## src/rtl/pipeline_hazard_ctrl.sv

```systemverilog
// ---------------------------------------------------------------------------
// pipeline_hazard_ctrl
//
// Central stall/flush sequencer for a 5-stage RV32IM pipeline. It drives the
// write-enable and flush (bubble) inputs of the PC and of the IF/ID, ID/EX,
// EX/MEM and MEM/WB pipeline registers from the pipeline hazard sources. It
// also keeps a saturating count of cycles in which the PC was held.
//
// Ports
//   clk              rising-edge clock
//   reset            asynchronous, active-low reset
//   id_rs1/id_rs2    source registers of the instruction in ID
//   id_use_rs1/2     ID instruction actually reads rs1 / rs2
//   ex_write_addr    rd of the instruction in EX
//   ex_mem_read      EX instruction is a load
//   ex_is_muldiv     EX instruction is an M-extension op
//   ex_branch_taken  EX resolved a taken branch or jump
//   imem_busywait    instruction memory not ready
//   dmem_busywait    data memory not ready
//   md_done          mul/div result valid (single-cycle pulse)
//   cnt_clear        synchronous clear of the stall counter
//   *_en             pipeline register / PC capture enables
//   *_flush          load NOP / bubble into the pipeline register
//   md_start         start pulse to the mul/div unit
//   md_error         sticky mul/div timeout flag
//   stall_count      saturating count of cycles with pc_write_en low
//
// Event priority, highest first:
//   memory freeze > mul/div > branch flush > load-use
// ---------------------------------------------------------------------------
module pipeline_hazard_ctrl #(
    parameter int STALL_CNT_WIDTH = 16,
    parameter int MD_MAX_CYCLES   = 64
) (
    input  logic                       clk,
    input  logic                       reset,
    input  logic [4:0]                 id_rs1,
    input  logic [4:0]                 id_rs2,
    input  logic                       id_use_rs1,
    input  logic                       id_use_rs2,
    input  logic [4:0]                 ex_write_addr,
    input  logic                       ex_mem_read,
    input  logic                       ex_is_muldiv,
    input  logic                       ex_branch_taken,
    input  logic                       imem_busywait,
    input  logic                       dmem_busywait,
    input  logic                       md_done,
    input  logic                       cnt_clear,
    output logic                       pc_write_en,
    output logic                       if_id_en,
    output logic                       id_ex_en,
    output logic                       ex_mem_en,
    output logic                       mem_wb_en,
    output logic                       if_id_flush,
    output logic                       id_ex_flush,
    output logic                       ex_mem_flush,
    output logic                       md_start,
    output logic                       md_error,
    output logic [STALL_CNT_WIDTH-1:0] stall_count
);

    // Wait counter only has to reach MD_MAX_CYCLES-1.
    localparam int MD_CNT_W = (MD_MAX_CYCLES > 1) ? $clog2(MD_MAX_CYCLES) : 1;
    localparam logic [MD_CNT_W-1:0] MD_LAST = MD_CNT_W'(MD_MAX_CYCLES - 1);

    typedef enum logic [0:0] {
        ST_RUN     = 1'b0,
        ST_MD_BUSY = 1'b1
    } state_t;

    // ------------------------------------------------------------------
    // State and registered flags
    // ------------------------------------------------------------------
    state_t                     state_q,       state_d;
    logic [MD_CNT_W-1:0]        md_wait_cnt_q, md_wait_cnt_d;
    logic                       md_pend_q,     md_pend_d;
    logic                       md_error_q,    md_error_d;
    logic [STALL_CNT_WIDTH-1:0] stall_count_q, stall_count_d;

    // Control outputs before reset gating.
    logic pc_write_en_raw;
    logic if_id_en_raw;
    logic id_ex_en_raw;
    logic ex_mem_en_raw;
    logic mem_wb_en_raw;
    logic if_id_flush_raw;
    logic id_ex_flush_raw;
    logic ex_mem_flush_raw;
    logic md_start_raw;

    // ------------------------------------------------------------------
    // Hazard detection
    // ------------------------------------------------------------------
    logic mem_freeze;
    logic rs1_hit;
    logic rs2_hit;
    logic load_use;
    logic md_timeout;

    assign mem_freeze = imem_busywait | dmem_busywait;

    // x0 is hard-wired zero, so a load "writing" x0 never creates a hazard.
    assign rs1_hit  = id_use_rs1 && (id_rs1 == ex_write_addr);
    assign rs2_hit  = id_use_rs2 && (id_rs2 == ex_write_addr);
    assign load_use = ex_mem_read && (ex_write_addr != 5'd0) && (rs1_hit || rs2_hit);

    assign md_timeout = (md_wait_cnt_q == MD_LAST);

    // ------------------------------------------------------------------
    // Next-state and control outputs
    // ------------------------------------------------------------------
    always_comb begin
        // Free-running pipeline by default.
        pc_write_en_raw  = 1'b1;
        if_id_en_raw     = 1'b1;
        id_ex_en_raw     = 1'b1;
        ex_mem_en_raw    = 1'b1;
        mem_wb_en_raw    = 1'b1;
        if_id_flush_raw  = 1'b0;
        id_ex_flush_raw  = 1'b0;
        ex_mem_flush_raw = 1'b0;
        md_start_raw     = 1'b0;

        state_d       = state_q;
        md_wait_cnt_d = md_wait_cnt_q;
        md_pend_d     = md_pend_q;
        md_error_d    = md_error_q;

        if (mem_freeze) begin
            // Whole pipeline frozen; the FSM and wait counter are held too,
            // so a freeze never eats into the mul/div timeout budget.
            pc_write_en_raw = 1'b0;
            if_id_en_raw    = 1'b0;
            id_ex_en_raw    = 1'b0;
            ex_mem_en_raw   = 1'b0;
            mem_wb_en_raw   = 1'b0;
            // A done pulse seen while frozen would otherwise be lost.
            if ((state_q == ST_MD_BUSY) && md_done) begin
                md_pend_d = 1'b1;
            end
        end else begin
            unique case (state_q)
                ST_RUN: begin
                    if (ex_is_muldiv) begin
                        // Launch the unit, hold everything upstream of EX and
                        // push bubbles into EX/MEM while older work drains.
                        md_start_raw     = 1'b1;
                        pc_write_en_raw  = 1'b0;
                        if_id_en_raw     = 1'b0;
                        id_ex_en_raw     = 1'b0;
                        ex_mem_flush_raw = 1'b1;
                        state_d          = ST_MD_BUSY;
                        md_wait_cnt_d    = '0;
                        md_pend_d        = 1'b0;
                    end else if (ex_branch_taken) begin
                        // Squash the two wrong-path instructions.
                        if_id_flush_raw = 1'b1;
                        id_ex_flush_raw = 1'b1;
                    end else if (load_use) begin
                        // Hold PC and IF/ID one cycle; EX gets a bubble.
                        pc_write_en_raw = 1'b0;
                        if_id_en_raw    = 1'b0;
                        id_ex_flush_raw = 1'b1;
                    end
                end

                ST_MD_BUSY: begin
                    if (md_done || md_pend_q) begin
                        // Result ready: defaults let EX/MEM capture it.
                        md_pend_d = 1'b0;
                        state_d   = ST_RUN;
                    end else if (md_timeout) begin
                        // Give up: flag it and let the pipeline move on as if
                        // the result had arrived.
                        md_error_d = 1'b1;
                        state_d    = ST_RUN;
                    end else begin
                        pc_write_en_raw  = 1'b0;
                        if_id_en_raw     = 1'b0;
                        id_ex_en_raw     = 1'b0;
                        ex_mem_flush_raw = 1'b1;
                        md_wait_cnt_d    = md_wait_cnt_q + MD_CNT_W'(1);
                    end
                end

                default: begin
                    state_d = ST_RUN;
                end
            endcase
        end
    end

    // ------------------------------------------------------------------
    // Saturating stall-cycle counter; clear wins over increment.
    // ------------------------------------------------------------------
    always_comb begin
        stall_count_d = stall_count_q;
        if (cnt_clear) begin
            stall_count_d = '0;
        end else if (!pc_write_en_raw && (stall_count_q != '1)) begin
            stall_count_d = stall_count_q + STALL_CNT_WIDTH'(1);
        end
    end

    // ------------------------------------------------------------------
    // Registers
    // ------------------------------------------------------------------
    always_ff @(posedge clk or negedge reset) begin
        if (!reset) begin
            state_q       <= ST_RUN;
            md_wait_cnt_q <= '0;
            md_pend_q     <= 1'b0;
            md_error_q    <= 1'b0;
            stall_count_q <= '0;
        end else begin
            state_q       <= state_d;
            md_wait_cnt_q <= md_wait_cnt_d;
            md_pend_q     <= md_pend_d;
            md_error_q    <= md_error_d;
            stall_count_q <= stall_count_d;
        end
    end

    // ------------------------------------------------------------------
    // Outputs: controls are forced inactive while reset is asserted so the
    // pipeline registers stay put regardless of the hazard inputs.
    // ------------------------------------------------------------------
    assign pc_write_en  = pc_write_en_raw  & reset;
    assign if_id_en     = if_id_en_raw     & reset;
    assign id_ex_en     = id_ex_en_raw     & reset;
    assign ex_mem_en    = ex_mem_en_raw    & reset;
    assign mem_wb_en    = mem_wb_en_raw    & reset;
    assign if_id_flush  = if_id_flush_raw  & reset;
    assign id_ex_flush  = id_ex_flush_raw  & reset;
    assign ex_mem_flush = ex_mem_flush_raw & reset;
    assign md_start     = md_start_raw     & reset;
    assign md_error     = md_error_q;
    assign stall_count  = stall_count_q;

endmodule
```

## config.mk

```make
export PLATFORM = asap7
export DESIGN_NAME = pipeline_hazard_ctrl
export DESIGN_NICKNAME = d
export VERILOG_FILES = /design/src/rtl/pipeline_hazard_ctrl.sv
export SDC_FILE = /design/constraint.sdc
export NUM_CORES = 1
export LEC_CHECK = 0
export BUFFER_PORTS_ARGS = -buffer_cell BUFx2_ASAP7_75t_R
export CAP_MARGIN = 10
export CORE_ASPECT_RATIO = 2
export CORE_MARGIN = 2
export CORE_UTILIZATION = 48
export CORNER = BC
export DETAILED_ROUTE_END_ITERATION = 7
export PLACE_DENSITY = 0.85
export SYNTH_ARGS = -nofsm -noshare
export SYNTH_HDL_FRONTEND = slang
export SYNTH_SLANG_ARGS = --single-unit
export TNS_END_PERCENT = 1
```

## constraint.sdc

```tcl
# times in ps, capacitances in fF
create_clock -name clk -period 250 [get_ports clk]
set_clock_uncertainty 15 [all_clocks]
set_input_delay 0 -clock clk [delete_from_list [all_inputs] [get_ports clk]]
set_output_delay 0 -clock clk [all_outputs]
set_load 2 [all_outputs]
```

; ---- Word-level counts from Yosys, hierarchy flattened
; Index checks and enable logic that the tools add are counted.
[word_totals]
reg_bits = 25
inputBits = 26
output_inout_bits = 26
[classes]
addsub = 2
n_eq_ne = 10
muxes = 38
bitwise = 11
n_reduce_logical = 14
[op_table]
columns = cell, n
row1 = $mux W16, 2
row2 = $mux W1, 28
row3 = $mux W6, 3
row4 = $add A16 B1 Y16 const B, 1
row5 = $ne A16 B16 Y1 const B, 1
row6 = $pmux W6 S2, 1
row7 = $eq A5 B5 Y1, 2
row8 = $pmux W1 S2, 4
row9 = $reduce_and A4 Y1, 2
row10 = $and A1 B1 Y1, 7
row11 = $add A6 B1 Y6 const B, 1
row12 = $eq A6 B6 Y1 const B, 1
row13 = $logic_and A1 B1 Y1, 6
row14 = $ne A2 B2 Y1 const B, 3
row15 = $reduce_bool A5 Y1, 1
row16 = $ne A3 B1 Y1 const B, 1
row17 = $ne A3 B3 Y1 const B, 1
row18 = $not A1 Y1, 3
row19 = $reduce_and A3 Y1, 1
row20 = $logic_or A1 B1 Y1, 2
row21 = $ne A2 B1 Y1 const B, 1
row22 = $reduce_bool A2 Y1, 1
row23 = $logic_not A1 Y1, 1
row24 = $or A1 B1 Y1, 1

; ---- Longest topological paths before layout
; Gate-level depths: netlist (run 1).
[logic_depth]
word_depth = 13
ltp_mapped = 8
ltp_nobuf = 6

; ---- Worst setup path after synthesis (run 1)
; Ideal clock, no wire load.
[synth_path]
path_kind = register to register
start = reg md_wait_cnt_q[1]
end = reg stall_count_q[10] (netlist: stall_count[10])
arrival_time_ps = 238.5
path_slack_ps = -9.5
path_stages_with_launch = 8
n_path_buf = 1
synth_period_minus_slack_ps = 259.5
path_cell_list = DFFASRHQNx1 OR5x1 OA211x2 OA211x2 AOI211x1 BUFx6f OAI21x1 OA211x2
[synth_via]
elab_chain_len = 8
[synth_rtl]
columns = item, line
row1 = from (decl), 75  ; logic [MD_CNT_W-1:0] md_wait_cnt_q, md_wait_cnt_d;
row2 = from (signal assigned), 217  ; md_wait_cnt_q <= md_wait_cnt_d;
row3 = $eq A6 B6 Y1, 107  ; assign md_timeout = (md_wait_cnt_q == MD_LAST);
row4 = $mux W1, 172  ; end else if (md_timeout) begin
row5 = $mux W1, 168  ; if (md_done || md_pend_q) begin
row6 = $pmux W1 S2, 142  ; unique case (state_q)
row7 = $mux W1, 129  ; if (mem_freeze) begin
row8 = $logic_not A1 Y1, 200  ; end else if (!pc_write_en_raw && (stall_count_q != '1)) begin
row9 = $logic_and A1 B1 Y1, 200
row10 = $reduce_bool A2 Y1 (no line), --
row11 = to (signal assigned), 220  ; stall_count_q <= stall_count_d;
row12 = to (decl), 78  ; logic [STALL_CNT_WIDTH-1:0] stall_count_q, stall_count_d;
; No other way between the ends.
; A chain may end at the register's enable or synchronous reset.

; ---- Worst setup path in the final report (run 1)
[layout_path]
start = reg md_wait_cnt_q[4]
end = out pc_write_en
[layout_via]
elab_chain_len = 6
[layout_rtl]
columns = item, line
row1 = $eq A6 B6 Y1, 107
row2 = $mux W1, 172
row3 = $mux W1, 168
row4 = $pmux W1 S2, 142
row5 = $mux W1, 129
row6 = $and A1 B1 Y1, 228  ; assign pc_write_en = pc_write_en_raw & reset;
row7 = to (decl), 49  ; output logic pc_write_en,
; No other way between the ends.

==> results.py, run 1 <==
metrics = {
    "global_routing": {
        "grt_max_degree": 17,
        "grt_use_total_pct": 6.07,
        "grt-ovfl-total": 0,
        "grt_pass1_wl_um": 1010,
        "grt_pass1_vias": 2143,
    },
    "sta": {
        "layout_setup_ws_ps": -3.54,
        "rsz0062_at_grt": "yes",
        "min_period_over_period_pct": 101,
        "finalSetupTns_ps": -7.00,
        "tightestPinTransition_ps": 64.0,
        "min_period_ps": 254,
        "fmax_mhz": 3940,
        "setup_viol": 2,
        "timing.final.max_slew_violations": 0,
        "slew_headroom_pct": 80.0,
        "finalHoldViolCount": 0,
    },
    "job": {
        "cap_violations": 0,
    },
    "worst_setup_path": {
        "reg2reg_depth": 7,
        "path_cells": "OR5x1, OA211x2, OA211x2, AOI211x1, BUFx3, AND2x4, BUFx6f",
        "start_kind": "flop",
        "worst-path-buf-inv": 2,
        "r2r_end": "stall_count[2]",
        "slowest_delay_ps": 52,
        "r2r-start": "md_wait_cnt_q[4]",
        "rrSetupSlack_ps": 3,
        "critPathArrivalTime_ps": 239,
        "critPathSlowestCell": "DFFASRHQNx1",
        "cp.required_ps": 235,
        "critical_path_class": "flop to output port",
        "critPathCaptureType": "output port",
        "cp-endpoint": "pc_write_en",
        "cpMostUsedCell": "OA211x2",
        "path_depth": 7,
        "startpoint": "md_wait_cnt_q[4]",
        "crit_path_max_fanout": 3,
        "cpLargestDelayFamily": "compound AO/OA/AOI/OAI gates",
    },
    "synthesis": {
        "async_reset_ff_share_pct": 100,
        "synth.distinct_cells": 30,
        "netlist.area_leader.share_pct": 37.7,
        "syn_area_sq_um": 25.1,
        "netlist_top_cells_area": "DFFASRHQNx1, XNOR2x2, INVx1",
        "yosysWarnings": 1,
        "synth_seq_cells": 25,
        "avgSynthCellArea_sq_um": 0.133,
        "synth_top_cell_by_area": "DFFASRHQNx1",
        "ys.flop_type": "DFFASRHQNx1",
        "syn_inst": 189,
        "yosysSeqAreaShare_pct": 37.7,
    },
    "detailed_routing": {
        "num_vias": 2178,
        "first_iter_violations": 20,
        "drc": 0,
        "wl_um": 648,
        "ant_nets": 0,
        "dr.pass1.iters": 4,
        "wire_per_inst_um": 1.72,
        "post_drt_via_cell_ratio": 5.78,
    },
    "layout": {
        "layout_commonest_cell": "BUFx2",
        "num_antenna_cells": 0,
        "layout.nets": 330,
        "final_cell_mix": "BUFx2, INVx1, DFFASRHQNx1, TIEHIx1, BUFx3",
        "areaGrowthSynthToFinish_pct": 41.2,
        "fin_cells": 377,
        "nFillCells": 266,
        "drive_gt1_share_pct": 45.9,
    },
    "floorplanning": {
        "num_rows": 37,
        "fp.dieW_um": 9.12,
        "die-area_sq_um": 130,
        "num_io_pins": 52,
        "initial_core_util_pct": 50.1,
        "die_h_um": 14.2,
        "fp.coreArea_sq_um": 50.2,
    },
    "power": {
        "peakVddDrop_mv": 5.66,
        "clkPwrFrac_pct": 22.4,
        "power.switching_uw": 148,
        "power.share.switching_pct": 36.3,
        "power_density_mw_per_mm2": 11500,
        "pwr-share-comb_pct": 43.2,
        "seq_power_share_pct": 34.5,
        "power.internal_uw": 259,
        "p_leak_uw": 0.0194,
    },
    "place": {
        "hpwl_um": 517,
        "gp_congestion": 0.551,
        "port_buffers": 51,
        "dp_cells": 346,
    },
    "clock_network": {
        "cts_tree": "built",
        "h-tree-depth": 1,
        "clkTransAtPathRegs_ps": 32,
        "clock-sinks": 25,
        "numCtsBuffers": 3,
        "clk_latency_ps": 38,
        "clockBufferDepth": 2,
        "ctsRootBufferMaster": "BUFx2",
    },
    "hold_path": {
        "hold_path.class": "input pin to flop",
        "whs_path_depth": 6,
    },
    "status": {
        "violations": "negative setup slack",
        "status": "finished, violations left",
    },
}
metrics by stage:
stage	worst slack [ps]	util, %	total power [uW]	instance area (sq um)	hold WS (ps)
after floorplan	-7.82	-	264	26.2	-31.9
after global placement	9.64	65.3	302	32.8	-10.7
after detailed placement	5.89	65.3	304	32.8	-10.8
after CTS	-4.07	70.7	405	35.5	3.12
after global routing	-9.88	70.7	418	35.5	5.19
final	-3.54	70.7	407	35.5	2.87
Yosys cell counts (all sizes together) (2+ instances only):
master	number
DFFASRHQN	25
INV	28
AND4	6
AOI211	3
AND3	5
OR5	4
AND2	5
AO21	14
OR4	10
AO32	2
OA211	8
NAND2	9
OR2	4
OAI21	10
BUF	9
OA21	9
OR3	9
XNOR2	10
NOR2	10
AOI21	4
layer usage:
layer	track usage (%)	wire, um	part of all wire, %	up-vias
M2	9.84	186	29	1161
M4	3.00	74	11	25
M5	2.16	28	4.3	0
M6	0	0	0	0
M1	-	-	-	861
M3	14.2	359	55	131
M7	0	0	0	-
state kept, by name, indices dropped and copies added, names as in the netlist:
signal,flops
md_error,1
md_pend_q,1
md_wait_cnt_q,6
stall_count,16
state_q,1
power groups by stage:
stage                     Combinational, uW  Sequential (uW)  Clock [uW]
after global placement                  158              143           0
after CTS                               174              140        90.7
after global routing                    184              141        93.7
after floorplan                         116              148           0
after detailed placement                160              144           0
final                                   175              140        90.9
worst min path at each step:
| stage | slack, ps | from | end |
|---|---|---|---|
| 4_1_cts | 3 | ex_is_muldiv | md_wait_cnt_q[5] |
| 5_1_grt | 5 | ex_is_muldiv | md_wait_cnt_q[5] |
| 3_5_place_dp | -11 | reset | stall_count[15] |
| 6_report | 3 | ex_is_muldiv | md_wait_cnt_q[5] |
| 2_1_floorplan | -32 | reset | md_error |
| 3_3_place_gp | -11 | reset | stall_count[15] |
kinds of logic (layout without fill, tap and decap cells):
family,count (synthesis),in the layout,share of synthesized area [%]
simple gates,63,63,23.7
compound gates,53,53,23.9
buf+inv,37,127,8.13
flops,25,25,37.7
xor+xnor,10,10,6.38
other cells,1,25,0.174
final cells by class:
type                    instances  area, sq um  area share (%)
flip-flops and latches         25         9.48            26.7
tie cells                      25         1.09            3.08
multi-input cells             126         13.6            38.4
well taps                      74         2.16            6.09
clock buffers                   4        0.452            1.27
inverters                      28         1.22            3.45
repair buffers                 95         7.44            21.0
what timing repair did:
| action | CTS | global route |
|---|---|---|
| endpoints found under the hold margin | 43 | 0 |
| pin swaps | 2 | 5 |
| hold buffers | 23 | 0 |
| resized for setup | 7 | 0 |
| setup buffers | 4 | 0 |
| endpoints found under the setup margin | 2 | 15 |
| cloned | 0 | 0 |
worst reg2reg max path, stage by stage (launching register included):
cell         delay [ps]
DFFASRHQNx1          52
OR5x1                36
OA211x2              28
OA211x2              25
AOI211x1             15
BUFx3                17
BUFx3                21
OA211x2              25
Power figures use the tool's default switching activity.
==> run 2, diff against run 1 <==
--- a/constraint.sdc
+++ b/constraint.sdc
@@ -5,2 +5,2 @@
 set_output_delay 0 -clock clk [all_outputs]
-set_load 2 [all_outputs]
+set_load 5 [all_outputs]
==> run 2 against run 1 <==
The flow finishes with violations (negative hold slack, negative setup slack). Fmax down 1.1%. Design area is 1.0% higher. Die area stayed put. Utilization grew 0.73 points. Setup slack lost 2.7 ps. Final cell count up 1.1%. Register-to-register slack barely moved. Combinational power rose by 6%. First-iteration DRC count grew to 3.0 times the previous value. Sequential share of layout area decreased by 0.27 points. Largest power group unchanged. Highest routed layer unchanged.
==> results.py, run 2 (synthesis gave the netlist of run 1 again) <==
metrics = {
    "place": {
        "hpwl_um": 520,
        "placed_area_sq_um": 33.2,
        "port_buffers": 51,
        "gp_congestion": 0.557,
    },
    "layout": {
        "final_cell_mix": "BUFx2, INVx1, DFFASRHQNx1, TIEHIx1, BUFx3",
        "finish.instance_area_sq_um": 35.8,
        "layout.nets": 334,
        "areaGrowthSynthToFinish_pct": 42.6,
        "num_antenna_cells": 0,
        "largest_reg_flops": 16,
        "drive_gt1_share_pct": 46.6,
        "layout_commonest_cell": "BUFx2",
        "utilization_pct": 71.4,
    },
    "worst_setup_path": {
        "worst-path-buf-inv": 2,
        "crit_path_max_fanout": 3,
        "cpLargestDelayFamily": "compound AO/OA/AOI/OAI gates",
        "start_kind": "flop",
        "path_cells": "OR5x1, OA211x2, OA211x2, AOI211x1, BUFx3, AND2x4, BUFx6f",
        "cp.required_ps": 235,
        "critPathSlowestCell": "DFFASRHQNx1",
        "critPathArrivalTime_ps": 241,
        "slowest_delay_ps": 48,
        "cpMostUsedCell": "OA211x2",
        "critPathCaptureType": "output port",
        "critical_path_class": "flop to output port",
    },
    "global_routing": {
        "grt_use_total_pct": 6.36,
        "grt_max_degree": 15,
        "grt-ovfl-total": 0,
        "grt_pass1_vias": 2214,
        "grt_pass1_wl_um": 1040,
    },
    "power": {
        "power_density_mw_per_mm2": 11600,
        "peakVddDrop_mv": 5.23,
        "p_leak_uw": 0.0200,
        "p_total_uw": 416,
    },
    "sta": {
        "tightestPinTransition_ps": 58.9,
        "finalSetupTns_ps": -12.5,
        "rsz0062_at_grt": "yes",
        "min_period_over_period_pct": 103,
        "min_period_ps": 256,
        "timing.hold.ws_ps": -0.323,
        "setup_viol": 2,
        "slew_headroom_pct": 81.6,
        "timing.final.max_slew_violations": 0,
        "layout_setup_ws_ps": -6.26,
        "fmax_mhz": 3900,
        "finalHoldViolCount": 1,
    },
    "clock_network": {
        "clockBufferDepth": 2,
        "clk_latency_ps": 39,
        "cts_tree": "built",
        "clock-sinks": 25,
        "clkTransAtPathRegs_ps": 33,
        "numCtsBuffers": 3,
        "ctsRootBufferMaster": "BUFx2",
        "h-tree-depth": 1,
    },
    "floorplanning": {
        "die-area_sq_um": 130,
        "num_rows": 37,
        "fp.dieW_um": 9.12,
        "fp.coreArea_sq_um": 50.2,
        "initial_core_util_pct": 50.1,
        "num_io_pins": 52,
        "die_h_um": 14.2,
    },
    "detailed_routing": {
        "num_vias": 2264,
        "post_drt_via_cell_ratio": 5.94,
        "first_iter_violations": 59,
        "dr.pass1.iters": 4,
        "drc": 0,
        "ant_nets": 0,
        "wire_per_inst_um": 1.76,
        "wl_um": 672,
    },
    "job": {
        "cap_violations": 0,
    },
    "status": {
        "status": "finished, violations left",
        "violations": "negative hold slack, negative setup slack",
    },
    "hold_path": {
        "hold_path.class": "input pin to async pin",
    },
}
[run 2: cell type report]
cell class                 count  area [sq um]
timing repair buffer          99          7.80
inverter                      28          1.22
tap                           74          2.16
multi-input combinational    126          13.6
sequential                    25          9.48
clock buffer                   4         0.452
tie                           25          1.09
fill                         264          14.3
[run 2: per-layer routing]
metal,wire [um],global-route usage (%)
M2,194,9.75
M7,0,0
M3,381,15.8
M6,0,0
M5,21,1.79
M4,74,2.90
[run 2: path summary, 6_finish.rpt]
| check | startpoint | cells past startpoint | end | slack, ps |
|---|---|---|---|---|
| max | md_wait_cnt_q[4] | 7 | pc_write_en | -6 |
| min | reset | 5 | stall_count[15] | -0.3 |
| max reg2reg | md_wait_cnt_q[4] | 7 | stall_count[2] | 2 |
| min reg2reg | md_error | 1 | md_error | 23 |
| max in group asynchronous | reset | 6 | stall_count[5] | 169 |
| min in group clk | ex_is_muldiv | 6 | md_wait_cnt_q[5] | 5 |
[run 2: report_power, final]
part / internal (uW) / switching [uW] / total, uW / leakage [uW]
Sequential: 127 / 12.8 / 140 / 0.00268
Combinational: 92.0 / 93.6 / 186 / 0.0170
Clock: 43.7 / 47.3 / 91.0 / 0.000359
Total: 263 / 154 / 416 / 0.0200
[run 2: repair_timing]
item                                   in CTS  in global routing
resized for setup                           6                  0
endpoints found under the hold margin      43                  0
hold buffers                               22                  0
setup endpoints to repair                   2                 12
setup buffers                               5                  0
pin swaps                                   1                  2
[run 2: worst min-delay path, stage by stage]
cell and delay, ps:
BUFx2 10, BUFx2 11, BUFx2 11, BUFx2 18, BUFx2 29
[run 2: through the flow]
stage	worst slack (ps)	cells
floorplan	-8.13	213
global placement	13.4	350
detailed placement	10.3	350
CTS	-2.03	381
global route	-13.7	381
finish	-6.26	381
==> run 3, diff against run 2 <==
Settings changed: CTS_CLUSTER_SIZE set to 40, SKIP_LAST_GASP set to 1.
==> run 3 against run 2 <==
The flow still finishes with violations (negative hold slack, negative setup slack). Register-to-register slack hardly changed. Global-route usage stayed put. Clock power hardly changed. Sequential share of layout area stayed put.
==> results.py, run 3 (synthesis gave the netlist of run 1 again) <==
metrics = {
    "status": {
        "status": "finished, violations left",
        "violations": "negative hold slack, negative setup slack",
    },
    "floorplanning": {
        "initial_core_util_pct": 50.1,
        "die-area_sq_um": 130,
        "die_h_um": 14.2,
        "num_rows": 37,
        "fp.coreArea_sq_um": 50.2,
        "num_io_pins": 52,
        "fp.dieW_um": 9.12,
    },
    "global_routing": {
        "grt_pass1_wl_um": 1040,
        "grt_use_total_pct": 6.36,
        "grt_pass1_vias": 2214,
        "grt_max_degree": 15,
        "grt-ovfl-total": 0,
    },
    "detailed_routing": {
        "post_drt_via_cell_ratio": 5.96,
        "first_iter_violations": 51,
        "dr.pass1.iters": 4,
        "num_vias": 2270,
        "ant_nets": 0,
        "drc": 0,
        "wire_per_inst_um": 1.77,
        "wl_um": 674,
    },
    "layout": {
        "utilization_pct": 71.4,
        "layout_commonest_cell": "BUFx2",
        "areaGrowthSynthToFinish_pct": 42.6,
        "largest_reg_flops": 16,
        "layout.nets": 334,
        "nFillCells": 264,
        "drive_gt1_share_pct": 46.6,
        "num_antenna_cells": 0,
        "finish.instance_area_sq_um": 35.8,
        "final_cell_mix": "BUFx2, INVx1, DFFASRHQNx1, TIEHIx1, BUFx3",
    },
    "worst_setup_path": {
        "slowest_delay_ps": 48,
        "path_depth": 7,
        "cpLargestDelayFamily": "compound AO/OA/AOI/OAI gates",
        "rrSetupSlack_ps": 2,
        "critical_path_class": "flop to output port",
        "crit_path_max_fanout": 3,
        "critPathArrivalTime_ps": 241,
        "cpMostUsedCell": "OA211x2",
        "critPathSlowestCell": "DFFASRHQNx1",
        "worst-path-buf-inv": 2,
        "reg2reg_depth": 7,
        "r2r-start": "md_wait_cnt_q[4]",
        "cp.required_ps": 235,
        "start_kind": "flop",
        "startpoint": "md_wait_cnt_q[4]",
        "r2r_end": "stall_count[2]",
        "cp-endpoint": "pc_write_en",
        "path_cells": "OR5x1, OA211x2, OA211x2, AOI211x1, BUFx3, AND2x4, BUFx6f",
        "critPathCaptureType": "output port",
    },
    "power": {
        "power_density_mw_per_mm2": 11600,
        "power.switching_uw": 154,
        "power.share.switching_pct": 37.0,
        "p_leak_uw": 0.0200,
        "peakVddDrop_mv": 5.24,
        "seq_power_share_pct": 33.5,
        "clkPwrFrac_pct": 21.9,
        "power.internal_uw": 262,
        "pwr-share-comb_pct": 44.5,
    },
    "sta": {
        "layout_setup_ws_ps": -6.07,
        "tightestPinTransition_ps": 59.2,
        "slew_headroom_pct": 81.5,
        "finalSetupTns_ps": -12.1,
        "fmax_mhz": 3910,
        "setup_viol": 2,
        "min_period_over_period_pct": 102,
        "min_period_ps": 256,
        "timing.hold.ws_ps": -0.411,
        "rsz0062_at_grt": "yes",
        "finalHoldViolCount": 3,
        "timing.final.max_slew_violations": 0,
    },
    "place": {
        "gp_congestion": 0.557,
        "hpwl_um": 520,
        "placed_area_sq_um": 33.2,
        "port_buffers": 51,
    },
    "clock_network": {
        "clockBufferDepth": 2,
        "ctsRootBufferMaster": "BUFx2",
        "h-tree-depth": 1,
        "numCtsBuffers": 3,
        "clk_latency_ps": 39,
        "cts_tree": "built",
        "clock-sinks": 25,
        "clkTransAtPathRegs_ps": 33,
    },
    "hold_path": {
        "hold_path.class": "input pin to async pin",
    },
    "job": {
        "cap_violations": 0,
    },
}
==> run 3: cell counts in the layout (fill, tap and decap cells not counted) <==
No cell type changed its count.
==> run 3: how the worst min path moves through the flow <==
stage / start / to / depth (start not counted)
after global routing: reset / stall_count[15] / 5
after global placement: reset / stall_count[15] / 1
final: reset / stall_count[15] / 5
after detailed placement: reset / stall_count[15] / 1
after floorplan: reset / md_error / 0
after CTS: ex_is_muldiv / md_wait_cnt_q[5] / 6
==> run 3: power by group through the flow <==
stage               registers [uW]  clock network (uW)  logic, uW
global placement               144                   0        165
floorplan                      148                   0        121
finish                         140                91.3        185
detailed placement             144                   0        166
CTS                            140                90.9        184
global route                   141                94.4        193
==> run 3: cell type report <==
type	instances	area [sq um]	area share, %
flip-flops and latches	25	9.48	26.5
well taps	74	2.16	6.02
multi-input cells	126	13.6	38.0
tie cells	25	1.09	3.05
clock buffers	4	0.452	1.26
repair buffers	99	7.80	21.8
inverters	28	1.22	3.42
==> run 3: stage by stage <==
| step | setup slack, ps | std cells | total power, uW |
|---|---|---|---|
| 5_1_grt | -13.7 | 381 | 428 |
| 2_1_floorplan | -8.13 | 213 | 269 |
| 6_report | -6.07 | 381 | 417 |
| 3_5_place_dp | 10.3 | 350 | 310 |
| 4_1_cts | -2.03 | 381 | 414 |
| 3_3_place_gp | 13.4 | 350 | 309 |
==> run 3: what timing repair did <==
item,4_1_cts,5_1_grt
setup endpoints to repair,2,12
setup buffers,5,0
hold endpoints to repair,43,0
pin swaps,1,0
gates resized for setup,6,0
hold buffers,22,0
==> run 3: per-layer routing <==
metal  routed length (um)  GRT usage, %  up-vias
M4                     76          2.90       19
M1                      -             -      869
M3                    381          15.8      122
M5                     22          1.79        0
M6                      0             0        0
M7                      0             0        -
M2                    193          9.75     1260
==> run 3: worst reg2reg max path: stages, from the launching register on <==
cell and delay (ps):
DFFASRHQNx1 48, OR5x1 38, OA211x2 28, OA211x2 25, AOI211x1 16, BUFx3 18
BUFx3 21, OA211x2 26
